### config.mk
export PLATFORM = asap7
export DESIGN_NAME = div_iter_sequencer_flat
export DESIGN_NICKNAME = d
export VERILOG_FILES = /design/src/rtl/div_iter_sequencer_pkg.sv /design/src/rtl/div_iter_sequencer_if.sv /design/src/rtl/div_iter_sequencer_step_counter.sv /design/src/rtl/div_iter_sequencer.sv /design/src/flat_wrapper.sv
export SDC_FILE = /design/constraint.sdc
export NUM_CORES = 1
export LEC_CHECK = 0
export BUFFER_PORTS_ARGS = -buffer_cell BUFx3_ASAP7_75t_R
export CORE_ASPECT_RATIO = 1.1
export CORE_UTILIZATION = 39
export CORNER = TC
export CTS_BUF_LIST = BUFx8_ASAP7_75t_R
export DETAILED_ROUTE_END_ITERATION = 10
export GPL_TIMING_DRIVEN = 1
export PLACE_DENSITY = 0.62
export SETUP_SLACK_MARGIN = 2.0
export SYNTH_ARGS = -nofsm -noshare
export SYNTH_HDL_FRONTEND = slang
export SYNTH_HIERARCHICAL = 1
export SYNTH_MINIMUM_KEEP_SIZE = 0
export SYNTH_SLANG_ARGS = --single-unit
### constraint.sdc
# times in ps, capacitances in fF
create_clock -name clk -period 290 [get_ports clk]
set_clock_uncertainty 10 [all_clocks]
set_input_delay 14.5 -clock clk [delete_from_list [all_inputs] [get_ports clk]]
set_output_delay 14.5 -clock clk [all_outputs]
set_load 2 [all_outputs]
### src/rtl/div_iter_sequencer_pkg.sv
// Shared types and sizing helpers for the divider iteration sequencer.
package div_pkg;

  localparam int DIV_XLEN = 32;

  typedef enum logic [1:0] {
    DIV_IDLE,
    DIV_RUN,
    DIV_DONE
  } div_state_e;

  function automatic int div_cnt_w(input int xlen);
    return $clog2(xlen + 1);
  endfunction

endpackage

### src/rtl/div_iter_sequencer_if.sv
// Issue-side and writeback-side signals of the divider iteration sequencer.
interface div_iter_sequencer_if #(
  parameter int CNT_W = div_pkg::div_cnt_w(div_pkg::DIV_XLEN)
);
  logic             start;
  logic [CNT_W-1:0] iter_req;
  logic             en;
  logic             flush;
  logic             out_ready;
  logic             in_ready;
  logic             busy;
  logic             step;
  logic             first;
  logic             last;
  logic [CNT_W-1:0] count;
  logic [CNT_W-1:0] iter_idx;
  logic             done_valid;

  modport master (
    output start, iter_req, en, flush, out_ready,
    input  in_ready, busy, step, first, last, count, iter_idx, done_valid
  );

  modport slave (
    input  start, iter_req, en, flush, out_ready,
    output in_ready, busy, step, first, last, count, iter_idx, done_valid
  );
endinterface

### src/rtl/div_iter_sequencer_step_counter.sv
// Loadable, enabled down-counter that saturates at zero; clear beats load beats decrement.
module div_step_counter #(
  parameter int W = 6
) (
  input  logic         clk,
  input  logic         reset,
  input  logic         clr_i,
  input  logic         load_i,
  input  logic [W-1:0] load_val_i,
  input  logic         dec_i,
  output logic [W-1:0] cnt_o,
  output logic         zero_o
);
  logic [W-1:0] cnt_q, cnt_d;

  always_comb begin
    cnt_d = cnt_q;
    if (clr_i) begin
      cnt_d = '0;
    end else if (load_i) begin
      cnt_d = load_val_i;
    end else if (dec_i && (cnt_q != '0)) begin
      cnt_d = cnt_q - W'(1);
    end
  end

  always_ff @(posedge clk or posedge reset) begin
    if (reset) begin
      cnt_q <= '0;
    end else begin
      cnt_q <= cnt_d;
    end
  end

  assign cnt_o  = cnt_q;
  assign zero_o = (cnt_q == '0);
endmodule

### src/rtl/div_iter_sequencer.sv
// Start/busy/done sequencer for the radix-2 divider: counts run-time iterations,
// honours stall and flush, and holds the result until writeback accepts it.
module div_iter_sequencer
  import div_pkg::*;
#(
  parameter int XLEN     = DIV_XLEN,
  parameter int CNT_W    = div_cnt_w(XLEN),
  parameter int MAX_ITER = XLEN
) (
  input logic                 clk,
  input logic                 reset,
  div_iter_sequencer_if.slave bus
);
  localparam logic [CNT_W-1:0] MAX_C = CNT_W'(MAX_ITER);

  div_state_e       state_q, state_d;
  logic [CNT_W-1:0] iter_idx_q, iter_idx_d;
  logic [CNT_W-1:0] n_clamp;
  logic [CNT_W-1:0] cnt;
  logic             cnt_zero;
  logic             busy, step, accept;

  assign n_clamp = (bus.iter_req > MAX_C) ? MAX_C : bus.iter_req;
  assign busy    = (state_q == DIV_RUN);
  assign step    = busy && bus.en;
  // A start coinciding with flush is dropped rather than queued.
  assign accept  = (state_q == DIV_IDLE) && bus.start && !bus.flush;

  always_comb begin
    state_d    = state_q;
    iter_idx_d = iter_idx_q;
    unique case (state_q)
      DIV_IDLE: begin
        if (bus.start) begin
          iter_idx_d = '0;
          state_d    = (n_clamp == '0) ? DIV_DONE : DIV_RUN;
        end
      end
      DIV_RUN: begin
        if (step) begin
          iter_idx_d = (iter_idx_q == MAX_C) ? MAX_C : iter_idx_q + CNT_W'(1);
          if (cnt_zero) begin
            state_d = DIV_DONE;
          end
        end
      end
      DIV_DONE: begin
        if (bus.out_ready) begin
          state_d = DIV_IDLE;
        end
      end
      default: state_d = DIV_IDLE;
    endcase
    if (bus.flush) begin
      state_d    = DIV_IDLE;
      iter_idx_d = '0;
    end
  end

  always_ff @(posedge clk or posedge reset) begin
    if (reset) begin
      state_q    <= DIV_IDLE;
      iter_idx_q <= '0;
    end else begin
      state_q    <= state_d;
      iter_idx_q <= iter_idx_d;
    end
  end

  div_step_counter #(.W(CNT_W)) u_count (
    .clk        (clk),
    .reset      (reset),
    .clr_i      (bus.flush),
    .load_i     (accept && (n_clamp != '0)),
    .load_val_i (n_clamp - CNT_W'(1)),
    .dec_i      (step),
    .cnt_o      (cnt),
    .zero_o     (cnt_zero)
  );

  assign bus.in_ready   = (state_q == DIV_IDLE);
  assign bus.busy       = busy;
  assign bus.step       = step;
  assign bus.first      = step && (iter_idx_q == '0);
  assign bus.last       = step && cnt_zero;
  assign bus.count      = cnt;
  assign bus.iter_idx   = iter_idx_q;
  assign bus.done_valid = (state_q == DIV_DONE);
endmodule

### src/flat_wrapper.sv
// flat-port wrapper written by rule: the top's interface ports become plain ports
module div_iter_sequencer_flat import div_pkg::*;
#(
  parameter int XLEN     = DIV_XLEN,
  parameter int CNT_W    = div_cnt_w(XLEN),
  parameter int MAX_ITER = XLEN
)
  (clk, reset, bus_start, bus_iter_req, bus_en, bus_flush, bus_out_ready, bus_in_ready, bus_busy, bus_step, bus_first, bus_last, bus_count, bus_iter_idx, bus_done_valid);
  div_iter_sequencer_if #(.CNT_W(CNT_W)) bus_i ();
  input logic clk;
  input logic reset;
  input wire logic [$bits(bus_i.start)-1:0] bus_start;
  input wire logic [$bits(bus_i.iter_req)-1:0] bus_iter_req;
  input wire logic [$bits(bus_i.en)-1:0] bus_en;
  input wire logic [$bits(bus_i.flush)-1:0] bus_flush;
  input wire logic [$bits(bus_i.out_ready)-1:0] bus_out_ready;
  output wire logic [$bits(bus_i.in_ready)-1:0] bus_in_ready;
  output wire logic [$bits(bus_i.busy)-1:0] bus_busy;
  output wire logic [$bits(bus_i.step)-1:0] bus_step;
  output wire logic [$bits(bus_i.first)-1:0] bus_first;
  output wire logic [$bits(bus_i.last)-1:0] bus_last;
  output wire logic [$bits(bus_i.count)-1:0] bus_count;
  output wire logic [$bits(bus_i.iter_idx)-1:0] bus_iter_idx;
  output wire logic [$bits(bus_i.done_valid)-1:0] bus_done_valid;
  assign bus_i.start = bus_start;
  assign bus_i.iter_req = bus_iter_req;
  assign bus_i.en = bus_en;
  assign bus_i.flush = bus_flush;
  assign bus_i.out_ready = bus_out_ready;
  assign bus_in_ready = bus_i.in_ready;
  assign bus_busy = bus_i.busy;
  assign bus_step = bus_i.step;
  assign bus_first = bus_i.first;
  assign bus_last = bus_i.last;
  assign bus_count = bus_i.count;
  assign bus_iter_idx = bus_i.iter_idx;
  assign bus_done_valid = bus_i.done_valid;
  div_iter_sequencer #(.XLEN(XLEN), .CNT_W(CNT_W), .MAX_ITER(MAX_ITER)) u_core (.clk(clk), .reset(reset), .bus(bus_i));
endmodule
==> results_dict.tcl, run 1 <==
set metrics [dict create \
    status "finished with violations" \
    violations "setup timing" \
    clockBufferDepth 2 \
    seq_area_um2 5.31 \
    place.gp.congestion 0.484 \
    dp_hpwl_um 290 \
    fill_cells 223 \
    post-route-period-util 1.04 \
    grt_first_pass_wirelength_um 575 \
    critPathArrivalTime_ps 318 \
    fin_ws_ps -11.2 \
    worst_pin_slew_ps 70.9 \
    synth-seq-area-share 0.340 \
    crit_fanout 8 \
    ys_warn_count 34 \
    ys_top_cells_by_area "DFFASRHQNx1, AO21x1, INVx1" \
    synth.distinct_cells 27 \
    core_um2 38.8 \
    crit_buf_inv 1 \
    die_h_um 8.64 \
    first_global_vias 1298 \
    syn2layout_area_growth_pct 47.0 \
    fp-row-count 24 \
    insertedDiodeCount 0 \
    clockRootBuffer "BUFx8" \
    p_per_area_nw_per_um2 18100 \
    ys.flop_type "DFFASRHQNx1" \
    avgViaCountPerCell 5.67 \
    finalHoldViolCount 0 \
    hold_class "in -> reg" \
    fmax_ghz 3.32 \
    synth_comb_area_leader "simple AND/OR/NAND/NOR gates" \
    dp_cells 230 \
    cp-start-kind "register" \
    clk_pin_slew_ps 13 \
    avgSynthCellArea_um2 0.119 \
    io_pins 30 \
    synthXorXnorAreaFrac 0.0410 \
    synth-simple-area-share 0.304 \
    dieArea_um2 69.4 \
    drtPass1Iterations 2 \
    grtUsageTotal 0.0637 \
    synth-compound-area-share 0.231 \
    critical_path_class "reg -> reg" \
    end_kind "register" \
    grt_overflow_total 0 \
    synth_most_common_cell "INVx1" \
    synthesis.area_um2 15.6 \
    reg2reg_slack_ps -11 \
    path_delay_family "simple AND/OR/NAND/NOR gates" \
    rsz0062_at_grt "yes" \
    worstPathCellList "AND4x2 -> AND2x4 -> NAND2x2 -> NOR2x1 -> OA21x2 -> AND3x4 -> INVx3 -> AND3x1 -> AO22x1 -> AO21x1" \
    drive_gt1_frac 0.429 \
    drv_slew 0 \
    synthArstFlopShare 1.00 \
    clock_sinks 14 \
    wl_per_cell_um 1.43 \
    critPathSlowestCell "DFFASRHQNx1" \
    synth_commonest_cells "INVx1, AO21x1, DFFASRHQNx1" \
    syn_inst 131 \
    hold_ws_ps 1.69 \
    clk_latency_ps 43 \
    ant_nets 0 \
    cts_tree "built" \
    maxSlewHeadroom 0.779 \
    start_util 0.402 \
    irDropWorstVdd_mv 2.97 \
    ys_ff_latch 14 \
    synth_top_cell_by_area "DFFASRHQNx1" \
    yosysTopAreaCellShare 0.340 \
    io_buffers 29 \
    yosys.area_share.adder 0 \
    dr.first_iter.drc_count 28 \
    fin_crit_ps 301 \
    tns_ps -22.5 \
    cts_buffers 3 \
    vias 1394 \
    routed_wirelength_um 353 \
    max_stage_delay_ps 63 \
    die_w_um 8.04 \
    p_leak_nw 20.0 \
    htreeDepth 1 \
    cp.required_ps 307 \
    multiInputGateArea_um2 9.29 \
    drv_cap 0 \
    drc 0 \
    nets 211 \
    stdcell_count 246 \
    setup_viol 3 \
    grt_max_degree 11 \
]
worst reg2reg max path, stage by stage (launching register included):
cell,delay (ps)
DFFASRHQNx1,63
AND4x2,27
AND2x4,21
NAND2x2,11
NOR2x1,10
OA21x2,26
AND3x4,33
INVx3,14
AND3x1,28
AO22x1,23
AO21x1,19
cell type report:
type                    instances  share of cell area
clock buffers                   4              0.0305
inverters                      23              0.0451
multi-input cells              89               0.404
flip-flops and latches         14               0.231
well taps                      48              0.0609
tie cells                      14              0.0266
repair buffers                 54               0.202
kinds of logic (layout without fill, tap and decap cells):
| logic type | after synthesis | count (layout) |
|---|---|---|
| compound gates | 34 | 34 |
| xor+xnor | 4 | 4 |
| buf+inv | 26 | 81 |
| flops | 14 | 14 |
| other cells | 2 | 14 |
| simple gates | 51 | 51 |
sequential cells by signal, indices dropped and copies added, names as in the netlist:
signal	flops
u_core/u_count/cnt_o	6
u_core/bus.iter_idx	6
u_core/state_q	2
metal layers:
metal,vias to the layer above,wire length [um],track usage
M1,562,-,-
M2,740,131,0.132
M3,74,177,0.129
M4,18,29,0.0229
M5,0,15,0.0264
M6,0,0,0
M7,-,0,0
layout by cell type, fill, tap and decap left out:
| cell type | count |
|---|---|
| AO32x1 | 2 |
| AOI211x1 | 3 |
| BUFx3 | 48 |
| INVx3 | 1 |
| AO22x1 | 1 |
| OA21x2 | 4 |
| AND2x2 | 10 |
| AND3x1 | 8 |
| OA211x2 | 1 |
| AND4x1 | 4 |
| OR5x1 | 1 |
| AO21x2 | 1 |
| AND3x4 | 1 |
| AND2x4 | 1 |
| AO21x1 | 16 |
| AOI21x1 | 3 |
| OR2x6 | 1 |
| BUFx8 | 4 |
| AND4x2 | 2 |
| NAND2x2 | 1 |
| OR4x1 | 2 |
| NOR2x1 | 7 |
| INVx1 | 22 |
| OR3x1 | 6 |
| XOR2x2 | 3 |
| DFFASRHQNx1 | 14 |
| OAI21x1 | 3 |
| BUFx2 | 6 |
| TIEHIx1 | 14 |
| NOR3x1 | 1 |
| XNOR2x2 | 1 |
| NAND2x1 | 6 |
per-stage QoR:
stage | setup slack (ps) | power, mW | area (um^2) | util
floorplan | -27.9 | 0.253 | 16.4 | -
finish | -11.2 | 0.416 | 23.0 | 0.592
global placement | -9.14 | 0.333 | 21.3 | 0.548
global route | -16.8 | 0.430 | 23.0 | 0.592
CTS | -9.70 | 0.411 | 22.6 | 0.583
detailed placement | -13.8 | 0.335 | 21.3 | 0.548
where the power goes:
part / internal [mW] / switching [mW]
sequential: 0.0615 / 0.0120
combinational: 0.147 / 0.129
clock: 0.0466 / 0.0206
total: 0.255 / 0.161
worst paths after layout:
check                                                          from                             endpoint  depth (start not counted)
worst max-delay path            u_core/u_count/cnt_o[2]$_DFFE_PP0P_  u_core/u_count/cnt_o[3]$_DFFE_PP0P_                         10
worst min-delay path                                      bus_flush  u_core/u_count/cnt_o[0]$_DFFE_PP0P_                          3
worst max register to register  u_core/u_count/cnt_o[2]$_DFFE_PP0P_  u_core/u_count/cnt_o[3]$_DFFE_PP0P_                         10
worst min register to register   u_core/bus.iter_idx[0]$_DFFE_PP0P_   u_core/bus.iter_idx[0]$_DFFE_PP0P_                          2
max in group asynchronous                                     reset        u_core/state_q[0]$_DFFE_PP0P_                          4
min in group asynchronous                                     reset  u_core/u_count/cnt_o[5]$_DFFE_PP0P_                          4
repair_timing:
item	4_1_cts	5_1_grt
hold buffers	6	0
gates resized for setup	1	0
pin swaps	6	2
hold endpoints to repair	17	0
setup buffers	2	4
setup endpoints to repair	6	6
(Power assumes the default switching activity.)
==> run 2: changes to the inputs <==
PLACE_DENSITY = 0.59   (was 0.62)
clock period = 289 ps   (was 290 ps; I/O delays follow)
==> run 2 against run 1 <==
Effect of this change: the flow still finishes with violations (setup timing); sequential cell count is the same; utilization shrank 0.23 points; via count shrank 1.8%; sequential power is essentially flat; largest cell class unchanged; largest power group unchanged.
==> results_dict.tcl, run 2 (same netlist as run 1, synthesis figures left out) <==
set metrics [dict create \
    status "finished with violations" \
    violations "setup timing" \
    first_global_vias 1375 \
    hold_ws_ps 0.787 \
    dieArea_um2 69.4 \
    rsz0062_at_grt "yes" \
    p_leak_nw 19.7 \
    worstPathCellList "AND4x2 -> AND2x4 -> NAND2x2 -> NOR2x1 -> OA21x2 -> AND3x4 -> OR2x6 -> OR3x1 -> INVx1 -> AO21x1" \
    insertedDiodeCount 0 \
    finalPower_uw 418 \
    vias 1369 \
    drive_gt1_frac 0.426 \
    drv_cap 0 \
    hold_path_end "u_core/u_count/cnt_o[0]$_DFFE_PP0P_" \
    cts_tree "built" \
    htreeDepth 1 \
    cp-start-kind "register" \
    post-route-period-util 1.04 \
    finalHoldViolCount 0 \
    critPathSlowestCell "DFFASRHQNx1" \
    die_h_um 8.64 \
    nets 210 \
    hp-start "bus_flush" \
    irDropWorstVdd_mv 3.74 \
    dr.first_iter.drc_count 7 \
    end_kind "register" \
    worst_pin_slew_ps 72.7 \
    core_um2 38.8 \
    dr_wl_m4_um 30 \
    wl_per_cell_um 1.41 \
    drv_slew 0 \
    maxSlewHeadroom 0.773 \
    p_per_area_nw_per_um2 18300 \
    cp.required_ps 306 \
    setup_viol 3 \
    tns_ps -16.8 \
    routed_wirelength_um 346 \
    dr_wl_m3_um 163 \
    critical_path_class "reg -> reg" \
    crit_fanout 6 \
    grt_max_degree 11 \
    drtPass1Iterations 2 \
    holdPathStages 3 \
    grt_overflow_total 0 \
    fin_ws_ps -10.5 \
    drc 0 \
    start_util 0.402 \
    cts_buffers 3 \
    hold_class "in -> reg" \
    io_pins 30 \
    fp-row-count 24 \
    reg2regPathDepth 10 \
    max_stage_delay_ps 61 \
    clk_latency_ps 44 \
    drt-m2-wl_um 137 \
    clockRootBuffer "BUFx8" \
    grt_first_pass_wirelength_um 586 \
    reg2reg_slack_ps -10 \
    dp_hpwl_um 283 \
    pre_cts_slack_ps -12.0 \
    clk_pin_slew_ps 13 \
    die_w_um 8.04 \
    ant_nets 0 \
    grtUsageTotal 0.0645 \
    fin_crit_ps 299 \
    fmax_ghz 3.34 \
    avgViaCountPerCell 5.59 \
    critPathArrivalTime_ps 316 \
    r2r-end "u_core/u_count/cnt_o[3]$_DFFE_PP0P_" \
    final_common_cell "BUFx3" \
    top_layer_used "M5" \
    io_buffers 29 \
    syn2layout_area_growth_pct 46.5 \
    clockBufferDepth 2 \
    most-common-layout-cells "BUFx3, INVx1, AO21x1, DFFASRHQNx1, TIEHIx1" \
    clock_sinks 14 \
    reg2reg_from "u_core/u_count/cnt_o[0]$_DFFE_PP0P_" \
    place.gp.congestion 0.488 \
]
==> run 2: cell count changes in the layout (fill, tap and decap cells not counted), sizes merged <==
cell | before | now
BUF | 58 | 57
==> run 2: power breakdown <==
part           switching [mW]  internal [mW]  leakage (nW)  total [mW]
sequential             0.0121         0.0617          2.06      0.0738
combinational           0.128          0.149          16.7       0.277
clock                  0.0208         0.0467         0.955      0.0675
==> run 2: worst max-delay path, delay by kind of cell (launching register included) <==
kind / cells / cell delay, ps
DFF: 1 / 61
buffers and inverters: 1 / 9
and+or+nand+nor: 7 / 161
AOI/OAI and AO/OA: 2 / 41
==> run 2: final cells by class <==
cell class                 count  area (um^2)
clock buffer                   4        0.700
fill                         222         16.0
inverter                      23         1.04
multi-input combinational     89         9.29
sequential                    14         5.31
tap                           48         1.40
tie                           14        0.612
timing repair buffer          53         4.55
==> run 2: layer usage <==
layer / vias to the layer above / track usage
M6: 0 / 0
M3: 68 / 0.123
M4: 17 / 0.0252
M5: 0 / 0.0270
M1: 560 / -
M2: 724 / 0.141
M7: - / 0
==> run 2: metrics by stage <==
stage          std cells   util  instance area [um^2]
2_1_floorplan        143      -                  16.4
3_3_place_gp         231  0.551                  21.4
3_5_place_dp         231  0.551                  21.4
4_1_cts              244  0.587                  22.8
5_1_grt              245  0.589                  22.9
6_report             245  0.589                  22.9
==> run 2: repair_timing <==
item	CTS	global route
endpoints found under the setup margin	4	6
pin swaps	6	2
endpoints found under the hold margin	17	0
resized for setup	1	0
hold buffers	6	0
setup buffers	3	1
==> run 2: worst max-delay path by stage <==
stage	start	slack (ps)	endpoint
after floorplan	u_core/u_count/cnt_o[1]$_DFFE_PP0P_	-29	u_core/u_count/cnt_o[3]$_DFFE_PP0P_
after global placement	u_core/u_count/cnt_o[1]$_DFFE_PP0P_	-8	u_core/u_count/cnt_o[3]$_DFFE_PP0P_
after detailed placement	u_core/u_count/cnt_o[1]$_DFFE_PP0P_	-12	u_core/u_count/cnt_o[3]$_DFFE_PP0P_
after CTS	u_core/u_count/cnt_o[5]$_DFFE_PP0P_	-8	u_core/u_count/cnt_o[3]$_DFFE_PP0P_
after global routing	u_core/u_count/cnt_o[0]$_DFFE_PP0P_	-19	u_core/u_count/cnt_o[3]$_DFFE_PP0P_
final	u_core/u_count/cnt_o[0]$_DFFE_PP0P_	-10	u_core/u_count/cnt_o[3]$_DFFE_PP0P_
